This design was run with a modified .lib file in place of the original IHP SG13G2 PDK's. Gate delays, capacitances and power were changed (see the excerpt below), so these are not the results of the original IHP SG13G2. The PDK's .lef, .gds and wire RC files are unchanged.

[src/rtl/dcache_wb.sv]
// Direct-mapped write-back data cache draining a store buffer one word at a time.
// Misses write back a dirty victim, fill the line from memory, then perform the pending store.
module dcache_wb #(
    parameter int DATA_BITS    = 32,
    parameter int ADDRESS_BITS = 32,
    parameter int LINE_BITS    = 128,
    parameter int SETS         = 4,
    parameter int SET_IDX_BITS = 2
) (
    input  logic                    clk,
    input  logic                    rst,
    input  logic                    wMemReq,
    input  logic [ADDRESS_BITS-1:0] wAddrMem,
    input  logic [DATA_BITS-1:0]    wDataMem,
    output logic                    wMemAck,
    output logic                    memReq,
    output logic                    memWrite,
    output logic [ADDRESS_BITS-1:0] memAddr,
    output logic [LINE_BITS-1:0]    memWData,
    input  logic [LINE_BITS-1:0]    memRData,
    input  logic                    memAck
);

    localparam int LINE_BYTE_BITS = $clog2(LINE_BITS / 8);
    localparam int WORD_BYTE_BITS = $clog2(DATA_BITS / 8);
    localparam int WORD_SEL_BITS  = $clog2(LINE_BITS / DATA_BITS);
    localparam int TAG_BITS       = ADDRESS_BITS - SET_IDX_BITS - LINE_BYTE_BITS;

    typedef enum logic [1:0] {IDLE, EVICT, FILL, WRITE} state_t;

    state_t                    state_q, state_d;
    logic [ADDRESS_BITS-1:0]   miss_addr_q, miss_addr_d;

    logic [SETS-1:0]           valid_vec;
    logic [SETS-1:0]           dirty_vec;
    logic [TAG_BITS-1:0]       tag_vec  [SETS];
    logic [LINE_BITS-1:0]      line_vec [SETS];

    logic [TAG_BITS-1:0]       req_tag;
    logic [SET_IDX_BITS-1:0]   req_idx;
    logic [WORD_SEL_BITS-1:0]  req_word;
    logic [TAG_BITS-1:0]       miss_tag;
    logic [SET_IDX_BITS-1:0]   miss_idx;
    logic                      hit;
    logic                      write_match;
    logic                      fill_done;
    logic                      evict_done;
    logic                      unused_byte_offset;

    assign req_tag   = wAddrMem[ADDRESS_BITS-1 -: TAG_BITS];
    assign req_idx   = wAddrMem[LINE_BYTE_BITS +: SET_IDX_BITS];
    assign req_word  = wAddrMem[WORD_BYTE_BITS +: WORD_SEL_BITS];
    assign miss_tag  = miss_addr_q[ADDRESS_BITS-1 -: TAG_BITS];
    assign miss_idx  = miss_addr_q[LINE_BYTE_BITS +: SET_IDX_BITS];

    // Stores are word granular; the byte offset carries no information.
    assign unused_byte_offset = ^wAddrMem[WORD_BYTE_BITS-1:0];

    assign hit = wMemReq && valid_vec[req_idx] && (tag_vec[req_idx] == req_tag);
    assign write_match = wMemReq &&
        (wAddrMem[ADDRESS_BITS-1:LINE_BYTE_BITS] == miss_addr_q[ADDRESS_BITS-1:LINE_BYTE_BITS]);

    // State register
    always_ff @(posedge clk) begin
        if (rst) begin
            state_q     <= IDLE;
            miss_addr_q <= '0;
        end else begin
            state_q     <= state_d;
            miss_addr_q <= miss_addr_d;
        end
    end

    // Next-state logic
    always_comb begin
        state_d     = state_q;
        miss_addr_d = miss_addr_q;
        case (state_q)
            IDLE: begin
                if (wMemReq && !hit) begin
                    miss_addr_d = {wAddrMem[ADDRESS_BITS-1:LINE_BYTE_BITS], {LINE_BYTE_BITS{1'b0}}};
                    state_d     = (valid_vec[req_idx] && dirty_vec[req_idx]) ? EVICT : FILL;
                end
            end
            EVICT: begin
                if (memAck) begin
                    state_d = FILL;
                end
            end
            FILL: begin
                if (memAck) begin
                    state_d = WRITE;
                end
            end
            WRITE: begin
                state_d = IDLE;
            end
            default: begin
                state_d = IDLE;
            end
        endcase
    end

    // Output logic; reset silences every handshake in the same cycle.
    always_comb begin
        wMemAck    = 1'b0;
        memReq     = 1'b0;
        memWrite   = 1'b0;
        memAddr    = miss_addr_q;
        memWData   = line_vec[miss_idx];
        fill_done  = 1'b0;
        evict_done = 1'b0;
        if (!rst) begin
            case (state_q)
                IDLE: begin
                    wMemAck = hit;
                end
                EVICT: begin
                    memReq     = 1'b1;
                    memWrite   = 1'b1;
                    memAddr    = {tag_vec[miss_idx], miss_idx, {LINE_BYTE_BITS{1'b0}}};
                    evict_done = memAck;
                end
                FILL: begin
                    memReq    = 1'b1;
                    fill_done = memAck;
                end
                WRITE: begin
                    wMemAck = write_match;
                end
                default: begin
                    wMemAck = 1'b0;
                end
            endcase
        end
    end

    // Per-set storage. The store always targets the request's own set, both on a
    // hit and in WRITE (where the request index equals the latched miss index).
    for (genvar gi = 0; gi < SETS; gi++) begin : g_set
        logic                 valid_q, valid_d;
        logic                 dirty_q, dirty_d;
        logic [TAG_BITS-1:0]  tag_q, tag_d;
        logic [LINE_BITS-1:0] line_q, line_d;
        logic                 sel_miss;
        logic                 sel_req;

        assign sel_miss = (miss_idx == SET_IDX_BITS'(gi));
        assign sel_req  = (req_idx == SET_IDX_BITS'(gi));

        always_comb begin
            valid_d = valid_q;
            dirty_d = dirty_q;
            tag_d   = tag_q;
            line_d  = line_q;
            if (evict_done && sel_miss) begin
                dirty_d = 1'b0;
            end
            if (fill_done && sel_miss) begin
                valid_d = 1'b1;
                dirty_d = 1'b0;
                tag_d   = miss_tag;
                line_d  = memRData;
            end
            if (wMemAck && sel_req) begin
                dirty_d = 1'b1;
                line_d[req_word*DATA_BITS +: DATA_BITS] = wDataMem;
            end
        end

        always_ff @(posedge clk) begin
            tag_q  <= tag_d;
            line_q <= line_d;
            if (rst) begin
                valid_q <= 1'b0;
                dirty_q <= 1'b0;
            end else begin
                valid_q <= valid_d;
                dirty_q <= dirty_d;
            end
        end

        assign valid_vec[gi] = valid_q;
        assign dirty_vec[gi] = dirty_q;
        assign tag_vec[gi]   = tag_q;
        assign line_vec[gi]  = line_q;
    end

endmodule

[config.mk]
export PLATFORM = ihp-sg13g2
export DESIGN_NAME = dcache_wb
export DESIGN_NICKNAME = d
export VERILOG_FILES = /design/src/rtl/dcache_wb.sv
export SDC_FILE = /design/constraint.sdc
export NUM_CORES = 2
export LEC_CHECK = 0
export ABC_AREA = 1
export BUFFER_PORTS_ARGS = -buffer_cell sg13g2_buf_2
export CAP_MARGIN = 10
export CELL_PAD_IN_SITES_DETAIL_PLACEMENT = 2
export CELL_PAD_IN_SITES_GLOBAL_PLACEMENT = 2
export CORE_ASPECT_RATIO = 1.1
export CORE_MARGIN = 24
export CORE_UTILIZATION = 41
export CTS_BUF_LIST = sg13g2_buf_16
export DETAILED_ROUTE_END_ITERATION = 8
export LIB_FILES = /design/modified/sg13g2_stdcell_typ_1p20V_25C.lib
export PLACE_DENSITY_LB_ADDON = 0.05
export SYNTH_ARGS = -nofsm -noshare
export SYNTH_HDL_FRONTEND = slang
export SYNTH_SLANG_ARGS = --single-unit
[constraint.sdc]
create_clock -name clk -period 4.21 [get_ports clk]
set_input_delay 0.421 -clock clk [delete_from_list [all_inputs] [get_ports clk]]
set_output_delay 0.421 -clock clk [all_outputs]
set_load 0.03 [all_outputs]
[ihp-sg13g2_excerpts/config.mk]
# Some lines of ihp-sg13g2/config.mk
# A value set with ?= is a default, which the design's own settings replace.
export DONT_USE_CELLS += \
sg13g2_lgcp_1 \
sg13g2_sighold \
sg13g2_slgcp_1 \
sg13g2_dfrbp_2
export MIN_ROUTING_LAYER    ?= Metal2
export MAX_ROUTING_LAYER    ?= Metal5
[ihp-sg13g2_excerpts/tech.lef]
# Some lines of ihp-sg13g2/lef/sg13g2_tech.lef
LAYER Metal2
  TYPE ROUTING ;
  DIRECTION VERTICAL ;
  PITCH 0.48 ;
  WIDTH 0.20 ;
END Metal2
LAYER Metal3
  TYPE ROUTING ;
  DIRECTION HORIZONTAL ;
  PITCH 0.42 ;
  WIDTH 0.20 ;
END Metal3
LAYER Metal4
  TYPE ROUTING ;
  DIRECTION VERTICAL ;
  PITCH 0.48 ;
  WIDTH 0.20 ;
END Metal4
LAYER Metal5
  TYPE ROUTING ;
  DIRECTION HORIZONTAL ;
  PITCH 0.42 ;
  WIDTH 0.20 ;
END Metal5
# Some lines of ihp-sg13g2/lef/sg13g2_stdcell.lef
SITE CoreSite
  CLASS CORE ;
  SIZE 0.48 BY 3.78 ;
END CoreSite
[ihp-sg13g2_excerpts/setRC.tcl]
# Some lines of ihp-sg13g2/setRC.tcl
# kohm/um and pF/um, for estimates until the routed wires are extracted.
set_layer_rc -layer Metal2 -resistance 2.53519E-03 -capacitance 1.69121E-04
set_layer_rc -layer Metal3 -resistance 1.54329E-03 -capacitance 1.82832E-04
set_layer_rc -layer Metal4 -resistance 6.31424E-04 -capacitance 1.66454E-04
set_layer_rc -layer Metal5 -resistance 6.84051E-04 -capacitance 8.57431E-05
set_wire_rc -signal -resistance 2.07259E-03 -capacitance 1.73072E-04
set_wire_rc -clock -resistance 2.48603E-03 -capacitance 1.44812E-04
[ihp-sg13g2_excerpts/modified/cells.lib]
/* modified .lib (not the original values) */
/* Excerpt of the modified library that the flow read. It holds, for a selection of cell families,
   the type with the most instances after synthesis. Some cells of the worst setup path after
   synthesis are included. Some of that path's arcs have their delay table, with only the index
   points near the path's slews and loads. Where several tables fit an arc's edges, the slowest sets
   its delay; tables that set no delay on this path are left out. The other tables are samples, cut
   to their first index points. Other cells, attributes and tables are omitted. */
/* /design/modified/sg13g2_stdcell_typ_1p20V_25C.lib (modified) */
library (sg13g2_stdcell_typ_1p20V_25C) {
  delay_model : table_lookup;
  capacitive_load_unit (1,pf);
  leakage_power_unit : "1pW";
  time_unit : "1ns";
  voltage_unit : "1V";
  nom_voltage : 1.2;
  power_lut_template (POWER_7x7ds1) {
    variable_1 : input_transition_time;
    variable_2 : total_output_net_capacitance;
  }
  lu_table_template (TIMING_DELAY_7x7ds1) {
    variable_1 : input_net_transition;
    variable_2 : total_output_net_capacitance;
  }
  power_lut_template (passive_POWER_7x1ds1) {
    variable_1 : input_transition_time;
  }
  cell (sg13g2_a21o_1) {
    area : 12.7008;
    cell_leakage_power : 368.83;
    pin (X) {
      direction : "output";
      function : "((A1*A2)+B1)";
      timing () {
        related_pin : "A1";
        timing_sense : positive_unate;
        timing_type : combinational;
        cell_rise (TIMING_DELAY_7x7ds1) {
          index_1 ("0.0186, 0.0966, 0.174");
          index_2 ("0.001, 0.0234, 0.039");
          values ( \
            "0.119538, 0.224161, 0.2893", \
            "0.172632, 0.277439, 0.342547", \
            "0.210259, 0.316729, 0.381887" \
          );
        }
      }
    }
    pin (A1) {
      direction : "input";
      capacitance : 0.00331545;
    }
    pin (A2) {
      direction : "input";
      capacitance : 0.00342495;
    }
    pin (B1) {
      direction : "input";
      capacitance : 0.00321059;
    }
  }
  cell (sg13g2_and4_1) {
    area : 14.5152;
    cell_leakage_power : 338.757;
    pin (X) {
      direction : "output";
      function : "(A*B*C*D)";
      timing () {
        related_pin : "A";
        timing_sense : positive_unate;
        timing_type : combinational;
        cell_rise (TIMING_DELAY_7x7ds1) {
          index_1 ("0.0186, 0.0966");
          index_2 ("0.001, 0.0234");
          values ( \
            "0.111507, 0.192717", \
            "0.140983, 0.222865" \
          );
        }
      }
    }
    pin (A) {
      direction : "input";
      capacitance : 0.00244086;
    }
    pin (B) {
      direction : "input";
      capacitance : 0.00257066;
    }
    pin (C) {
      direction : "input";
      capacitance : 0.00256593;
    }
    pin (D) {
      direction : "input";
      capacitance : 0.00257412;
    }
  }
  cell (sg13g2_buf_1) {
    area : 7.2576;
    cell_leakage_power : 179.817;
    pin (X) {
      direction : "output";
      function : "A";
    }
    pin (A) {
      direction : "input";
      capacitance : 0.00230866;
    }
  }
  cell (sg13g2_buf_16) {
    area : 45.36;
    pin (X) {
      direction : "output";
      function : "A";
      timing () {
        related_pin : "A";
        timing_sense : positive_unate;
        timing_type : combinational;
        cell_rise (TIMING_DELAY_7x7ds1) {
          index_1 ("0.0186, 0.0966, 0.174");
          index_2 ("0.001, 0.3744");
          values ( \
            "0.064365, 0.149433", \
            "0.107651, 0.194092", \
            "0.13573, 0.224489" \
          );
        }
      }
    }
    pin (A) {
      direction : "input";
      capacitance : 0.0173909;
    }
  }
  cell (sg13g2_dfrbpq_1) {
    area : 48.9888;
    cell_leakage_power : 760.669;
    pin (Q) {
      direction : "output";
      function : "IQ";
      timing () {
        related_pin : "CLK";
        timing_sense : non_unate;
        timing_type : rising_edge;
        cell_rise (TIMING_DELAY_7x7ds1) {
          index_1 ("0.0186, 0.0966, 0.174");
          index_2 ("0.001, 0.0234");
          values ( \
            "0.204769, 0.290238", \
            "0.253987, 0.34021", \
            "0.287613, 0.373677" \
          );
        }
      }
    }
    pin (CLK) {
      direction : "input";
      capacitance : 0.00285277;
      internal_power () {
        rise_power (passive_POWER_7x1ds1) {
          index_1 ("0.0186, 0.0966");
          values ( \
            "0.0086165, 0.00831519" \
          );
        }
      }
    }
    pin (D) {
      direction : "input";
      capacitance : 0.00146221;
    }
    pin (RESET_B) {
      direction : "input";
      capacitance : 0.00523926;
    }
    ff (IQ,IQN) {
      clear : "RESET_B'";
      clocked_on : "CLK";
      next_state : "D";
    }
  }
  cell (sg13g2_inv_1) {
    area : 5.4432;
    cell_leakage_power : 78.754;
    pin (Y) {
      direction : "output";
      function : "!(A)";
    }
    pin (A) {
      direction : "input";
      capacitance : 0.00278143;
    }
  }
  cell (sg13g2_inv_8) {
    area : 18.144;
    pin (Y) {
      direction : "output";
      function : "!(A)";
      timing () {
        related_pin : "A";
        timing_sense : negative_unate;
        timing_type : combinational;
        cell_rise (TIMING_DELAY_7x7ds1) {
          index_1 ("0.0186, 0.0966, 0.174");
          index_2 ("0.001, 0.1872");
          values ( \
            "0.0225377, 0.116787", \
            "0.0414684, 0.175281", \
            "0.0505126, 0.221715" \
          );
        }
      }
    }
    pin (A) {
      direction : "input";
      capacitance : 0.0217772;
    }
  }
  cell (sg13g2_nand2_1) {
    area : 7.2576;
    cell_leakage_power : 190.927;
    pin (Y) {
      direction : "output";
      function : "!(A*B)";
      internal_power () {
        related_pin : "B";
        rise_power (POWER_7x7ds1) {
          index_1 ("0.0186, 0.0966");
          index_2 ("0.001, 0.0234, 0.039");
          values ( \
            "0.00117007, 0.00125857, 0.00124377", \
            "0.00107857, 0.00117692, 0.00118003" \
          );
        }
      }
    }
    pin (A) {
      direction : "input";
      capacitance : 0.00395372;
    }
    pin (B) {
      direction : "input";
      capacitance : 0.00408002;
    }
  }
  cell (sg13g2_nand2_2) {
    area : 10.8864;
    pin (Y) {
      direction : "output";
      function : "!(A*B)";
      timing () {
        related_pin : "B";
        timing_sense : negative_unate;
        timing_type : combinational;
        cell_fall (TIMING_DELAY_7x7ds1) {
          index_1 ("0.0186, 0.0966, 0.174");
          index_2 ("0.001, 0.0468");
          values ( \
            "0.0308566, 0.12253", \
            "0.0527671, 0.156541", \
            "0.0650682, 0.185567" \
          );
        }
      }
    }
    pin (A) {
      direction : "input";
      capacitance : 0.00766052;
    }
    pin (B) {
      direction : "input";
      capacitance : 0.00782699;
    }
  }
  cell (sg13g2_nor2_2) {
    area : 10.8864;
    cell_leakage_power : 431.239;
    pin (Y) {
      direction : "output";
      function : "!(A+B)";
      timing () {
        related_pin : "A";
        timing_sense : negative_unate;
        timing_type : combinational;
        cell_rise (TIMING_DELAY_7x7ds1) {
          index_1 ("0.0186, 0.0966");
          index_2 ("0.001, 0.0234, 0.039");
          values ( \
            "0.0646071, 0.174173, 0.248558", \
            "0.102874, 0.224513, 0.300204" \
          );
        }
      }
    }
    pin (A) {
      direction : "input";
      capacitance : 0.00864695;
    }
    pin (B) {
      direction : "input";
      capacitance : 0.00835044;
    }
  }
  cell (sg13g2_o21ai_1) {
    area : 9.072;
    cell_leakage_power : 163.366;
    pin (Y) {
      direction : "output";
      function : "!((A1+A2)*B1)";
      timing () {
        related_pin : "A1";
        timing_sense : negative_unate;
        timing_type : combinational;
        cell_rise (TIMING_DELAY_7x7ds1) {
          index_1 ("0.0186, 0.0966");
          index_2 ("0.001, 0.0234, 0.039");
          values ( \
            "0.0795414, 0.266116, 0.393871", \
            "0.113464, 0.304678, 0.43277" \
          );
        }
      }
      internal_power () {
        related_pin : "B1";
        rise_power (POWER_7x7ds1) {
          index_1 ("0.0186, 0.0966");
          index_2 ("0.001, 0.0234, 0.039");
          values ( \
            "0.00108747, 0.00141724, 0.00141235", \
            "0.000988987, 0.00126568, 0.00129071" \
          );
        }
      }
    }
    pin (A1) {
      direction : "input";
      capacitance : 0.00438302;
    }
    pin (A2) {
      direction : "input";
      capacitance : 0.00434278;
    }
    pin (B1) {
      direction : "input";
      capacitance : 0.00417252;
    }
  }
  cell (sg13g2_or4_1) {
    area : 14.5152;
    cell_leakage_power : 225.878;
    pin (X) {
      direction : "output";
      function : "(A+B+C+D)";
      timing () {
        related_pin : "A";
        timing_sense : positive_unate;
        timing_type : combinational;
        cell_rise (TIMING_DELAY_7x7ds1) {
          index_1 ("0.0186, 0.0966");
          index_2 ("0.001, 0.0234");
          values ( \
            "0.0790335, 0.160513", \
            "0.129437, 0.210738" \
          );
        }
      }
    }
    pin (A) {
      direction : "input";
      capacitance : 0.00297603;
    }
    pin (B) {
      direction : "input";
      capacitance : 0.00287172;
    }
    pin (C) {
      direction : "input";
      capacitance : 0.00283405;
    }
    pin (D) {
      direction : "input";
      capacitance : 0.00273963;
    }
  }
  cell (sg13g2_tiehi) {
    area : 7.2576;
    cell_leakage_power : 119.616;
    pin (L_HI) {
      direction : "output";
      function : "1";
    }
  }
  cell (sg13g2_xnor2_1) {
    area : 14.5152;
    cell_leakage_power : 428.487;
    pin (Y) {
      direction : "output";
      function : "!(A^B)";
      timing () {
        related_pin : "B";
        timing_sense : positive_unate;
        timing_type : combinational;
        when : "A";
        cell_rise (TIMING_DELAY_7x7ds1) {
          index_1 ("0.0186, 0.0966, 0.174");
          index_2 ("0.001, 0.0234");
          values ( \
            "0.0599033, 0.118708", \
            "0.0882913, 0.148423", \
            "0.107078, 0.167996" \
          );
        }
      }
    }
    pin (A) {
      direction : "input";
      capacitance : 0.00809538;
    }
    pin (B) {
      direction : "input";
      capacitance : 0.00732717;
    }
  }
}
The following results are with the modified .lib, not the original.
# == Cells and area after synthesis, for the excerpt's cell types ==
# synth_cell_usage
cell_type,count,total_area_um2
nand2_1,2847,20662.4
dfrbpq_1,654,32038.7
o21ai_1,395,3583.4
buf_1,341,2474.8
inv_1,236,1284.6
buf_16,22,997.9
nand2_2,19,206.8
xnor2_1,18,261.3
inv_8,6,108.9
a21o_1,5,63.5
nor2_2,3,32.7
or4_1,2,29.0
and4_1,1,14.5
tiehi,1,7.3
other types (14),1393,14241.2
total,5943,76007.0

# == Worst setup path after synthesis, arc by arc ==
# No wires, ideal clock.
# synth_path_start
path_type,input to register
input_arrival_ns,0.4210
# synth_arcs
cell_type,pins,edges,in_slew_ns,load_cap_pF,arc_delay_ns,out_arrival_ns
buf_8,A to X,fall to fall,0.0000,0.0486,0.0815,0.5025
inv_8,A to Y,fall to rise,0.0380,0.0177,0.0366,0.5391
buf_16,A to X,rise to rise,0.0279,0.0661,0.0844,0.6235
nand2_2,A to Y,rise to fall,0.0353,0.0214,0.0727,0.6962
inv_8,A to Y,fall to rise,0.0702,0.0418,0.0614,0.7576
buf_16,A to X,rise to rise,0.0515,0.0453,0.0928,0.8503
nand2_1,A to Y,rise to fall,0.0306,0.0039,0.0425,0.8928
nand2_1,A to Y,fall to rise,0.0380,0.0056,0.0388,0.9317
inv_2,A to Y,rise to fall,0.0365,0.0040,0.0347,0.9664
nand2b_1,B to Y,fall to rise,0.0216,0.0074,0.0420,1.0084
xnor2_1,B to Y,rise to rise,0.0409,0.0082,0.0871,1.0955
nand2_1,B to Y,rise to fall,0.0893,0.0030,0.0612,1.1567
(+3 left out),--,--,--,--,--,--
inv_2,A to Y,fall to rise,0.0679,0.0082,0.0564,1.4233
nand2_2,B to Y,rise to fall,0.0457,0.0075,0.0521,1.4754
nand2_2,A to Y,fall to rise,0.0353,0.0257,0.0578,1.5332
buf_16,A to X,rise to rise,0.0670,0.0535,0.1033,1.6365
nand3_1,A to Y,rise to fall,0.0337,0.0086,0.0881,1.7247
buf_8,A to X,fall to fall,0.0901,0.0724,0.1410,1.8657
inv_16,A to Y,fall to rise,0.0507,0.0443,0.0474,1.9131
buf_16,A to X,rise to rise,0.0358,0.0947,0.0954,2.0084
buf_16,A to X,rise to rise,0.0436,0.0400,0.0872,2.0956
nand3_1,A to Y,rise to fall,0.0288,0.0039,0.0599,2.1554
nand2_1,A to Y,fall to rise,0.0617,0.0040,0.0410,2.1964
nand2_1,A to Y,rise to fall,0.0324,0.0015,0.0333,2.2298
# synth_path_end
arrival_ns,2.2298
required_time_ns,4.0541
slack_ns,1.8243

The following results are with the modified .lib, not the original.
==> flow_summary.json <==
{
  "floorplan.initialDensity_pct": 41.5,
  "core.rowCount": 118,
  "clkSlewWorstSetupHoldPaths_ps": 30,
  "vias_per_cell": 5.85,
  "final-hold-violation-count": 0,
  "max-clock-path-buffers": 3,
  "start_kind": "flop",
  "cap_viol_max_count": 0,
  "dpl_cell_area_mm2": 0.0827,
  "worst_hold_path_type": "primary input to flop",
  "cts_repair_resize_count": 0,
  "syn-instance-count": 5943,
  "finalSetupTns_ps": 0,
  "pin_count_of_the_biggest_net_entering_global_routing": 17,
  "synth.yosys.warnings": 1,
  "switchingPower_w": 0.00694,
  "routed_wirelength_um": 253000,
  "fin_crit_ps": 3860,
  "drt_pre_antenna_iters": 7,
  "ff2ff_setup_slack_ps": 760,
  "signal_arrival_time_at_the_worst_endpoint_ps": 3430,
  "syn-cell-area_mm2": 0.0760,
  "timing.critical_path.mode_cell": "sg13g2_buf_1",
  "die-area_mm2": 0.229,
  "place_ws_ps": 256,
  "setup-violations-final": 0,
  "port_buffers": 352,
  "ff2ff_path_depth": 12,
  "htree_levels": 4,
  "worst_setup_path_end_kind": "output port",
  "place_hpwl_um": 204000,
  "timing.critical_path.required_ps": 3790,
  "timing.max_slew.rel_slack_pct": 67.9,
  "yosysSeqAreaShare_pct": 42.2,
  "syn2layout_area_growth_pct": 15.6,
  "fanout_violations": 1,
  "run_status": "finished with violations",
  "cpLargestDelayFamily": "buffers and inverters",
  "worst_pin_slew_ps": 805,
  "design.final.nets": 7383,
  "number_of_buffers_created_by_cts": 99,
  "grt_first_pass_wirelength_um": 364000,
  "grt_overflow": 0,
  "ioPinCount": 359,
  "critical_path.max_stage_delay_ps": 370,
  "most-common-layout-cells": "2847 x sg13g2_nand2_1, 905 x sg13g2_nand3_1, 654 x sg13g2_dfrbpq_1, 654 x sg13g2_tiehi, 652 x sg13g2_buf_1",
  "route.detailed.wl_per_inst_um": 35.1,
  "place.gp.congestion": 0.518,
  "tritoncts": "done",
  "dr_total_vias": 42100,
  "failed_checks": "fanout limit",
  "worst_clock_skew_ps": 21.4,
  "die_y_um": 500,
  "clk-insertion-delay-late_ps": 440,
  "clkSinkCount": 654,
  "rr_endpoint": "g_set[0].line_q[67]",
  "worst-path-buf-inv": 8,
  "final_cell_area_mm2": 0.0879,
  "setup.worst_path.class": "flop to output port",
  "filler_cell_count": 12800,
  "unrepaired_setup_endpoints_after_global_routing": "false",
  "initialDrtViolationCount": 2305,
  "post-cts-setup-buffers": 0,
  "final_antenna_net_count": 0,
  "worst_hold_path.num_cells": 3,
  "synthesis.area_per_instance_um2": 12.8,
  "n_antenna_cell": 0,
  "maxClockFrequency_mhz": 259,
  "maxSlewViolCount": 0,
  "timing.hold.worst.start": "wDataMem[22]",
  "clock-root-buffer": "sg13g2_buf_16",
  "clock_power_share_pct": 27.3,
  "final_critical_path_setup_slack_ps": 355,
  "path_cells": "inv_1 -> nand2_1 -> inv_1 -> buf_1 -> buf_1 -> buf_1 -> buf_1 -> buf_1 -> nand2_1 -> nand4_1 -> buf_2",
  "seq_power_share_pct": 48.8,
  "gr-usage-all-layers_pct": 14.0,
  "yosys_register_bits": 654,
  "comb_power_share_pct": 24.0,
  "end_point_of_the_worst_hold_path": "g_set[0].line_q[86]",
  "mostFrequentLayoutCell": "sg13g2_nand2_1",
  "drc_errors": 0,
  "switching_share_pct": 33.6,
  "power_report.internal_total_w": 0.0137,
  "cts-hold-fix-buffers": 0,
  "core_area_mm2": 0.183,
  "post-route-util_pct": 48.0,
  "drive_above_1_share_pct": 8.43,
  "critical_path.max_fanout": 8,
  "pwr_density_cell_mw_per_mm2": 235,
  "power.ir.vdd_worst_uv": 17800,
  "number_of_antenna_violations_at_the_first_check_in_global_routing": 2,
  "n_tap_cell": 0,
  "min_period_over_period_pct": 91.6,
  "synth_cell_types": 28,
  "first_global_vias": 44400,
  "fp.dieW_um": 459,
  "worstReg2RegStart": "miss_addr_q[5]",
  "cell_with_the_biggest_individual_delay_on_the_critical_path": "sg13g2_buf_1",
  "whs_ps": 247,
  "static-leakage-power_nw": 12300
}
how the worst max path moves through the flow:
stage | start | endpoint | slack, ps | depth (start not counted)
after detailed placement | wAddrMem[5] | g_set[1].line_q[73] | 260 | 23
after CTS | miss_addr_q[5] | memWData[89] | 250 | 11
after floorplan | wAddrMem[4] | g_set[0].line_q[62] | 1820 | 27
after global placement | wAddrMem[5] | g_set[1].line_q[72] | 300 | 23
final | miss_addr_q[5] | memWData[89] | 350 | 11
after global routing | miss_addr_q[5] | memWData[71] | 30 | 11
state kept, by name, summed over array words and instances (netlist names):
| name | cells |
|---|---|
| g_set.line_q | 512 |
| miss_addr_q | 28 |
| g_set.dirty_q | 4 |
| state_q | 2 |
| g_set.tag_q | 104 |
| g_set.valid_q | 4 |
final cells by class:
type	instances	area, um2	share of cell area, %
clock buffers	113	5130	5.83
clock inverters	1	7.26	0.00826
multi-input cells	4419	35500	40.4
repair buffers	1080	8770	9.98
tie cells	658	4780	5.44
inverters	275	1670	1.90
flip-flops and latches	654	32000	36.5
cells in the mapped netlist, drive strengths merged:
| cell | count | share of area [%] |
|---|---|---|
| nand3 | 905 | 11 |
| tielo | 1 | 0.0095 |
| nand2b | 27 | 0.35 |
| xnor2 | 18 | 0.34 |
| a21o | 5 | 0.084 |
| nand2 | 2866 | 27 |
| nand4 | 188 | 2.7 |
| and4 | 1 | 0.019 |
| inv | 275 | 2.2 |
| buf | 593 | 9.0 |
| or4 | 2 | 0.038 |
| nor3 | 2 | 0.024 |
| nand3b | 4 | 0.067 |
| nor2 | 6 | 0.072 |
| o21ai | 395 | 4.7 |
| dfrbpq | 654 | 42 |
| tiehi | 1 | 0.0095 |
power by group through the flow:
stage | sequential (W) | combinational (W) | clock, W
after floorplan | 0.00981 | 0.00314 | 0
after global placement | 0.0100 | 0.00478 | 0
after detailed placement | 0.0101 | 0.00496 | 0
after CTS | 0.0101 | 0.00501 | 0.00562
after global routing | 0.0102 | 0.00554 | 0.00586
final | 0.0101 | 0.00495 | 0.00563
metal layers:
| metal | routed length [um] | track usage [%] | vias to the layer above |
|---|---|---|---|
| Metal1 | - | - | 21300 |
| Metal2 | 134000 | 34.5 | 20000 |
| Metal3 | 110000 | 22.0 | 824 |
| Metal4 | 7980 | 0.383 | 13 |
| Metal5 | 114 | 0 | - |
worst reg2reg max path: stages, from the launching register on:
cell	delay, ps
sg13g2_dfrbpq_1	280
sg13g2_inv_1	270
sg13g2_nand2_1	100
sg13g2_inv_1	400
sg13g2_nand3_1	440
sg13g2_buf_1	380
sg13g2_buf_1	330
sg13g2_buf_1	260
sg13g2_buf_1	240
sg13g2_buf_1	240
sg13g2_o21ai_1	180
sg13g2_nand2_1	90
sg13g2_o21ai_1	60
logic make-up (layout without fill, tap and decap cells):
family / after synthesis / count (layout) / share of synthesized area, %
simple gates: 4001 / 4001 / 41.5
buf+inv: 868 / 1469 / 11.2
flops: 654 / 654 / 42.2
compound gates: 400 / 400 / 4.80
xor+xnor: 18 / 18 / 0.344
other cells: 2 / 658 / 0.0191
per-stage QoR:
stage / instances / power [W]
after CTS: 7200 / 0.0207
after floorplan: 6599 / 0.0129
after global placement: 7086 / 0.0148
after detailed placement: 7086 / 0.0151
final: 7200 / 0.0207
after global routing: 7200 / 0.0216
No activity file was read; power rests on OpenSTA's default activity.
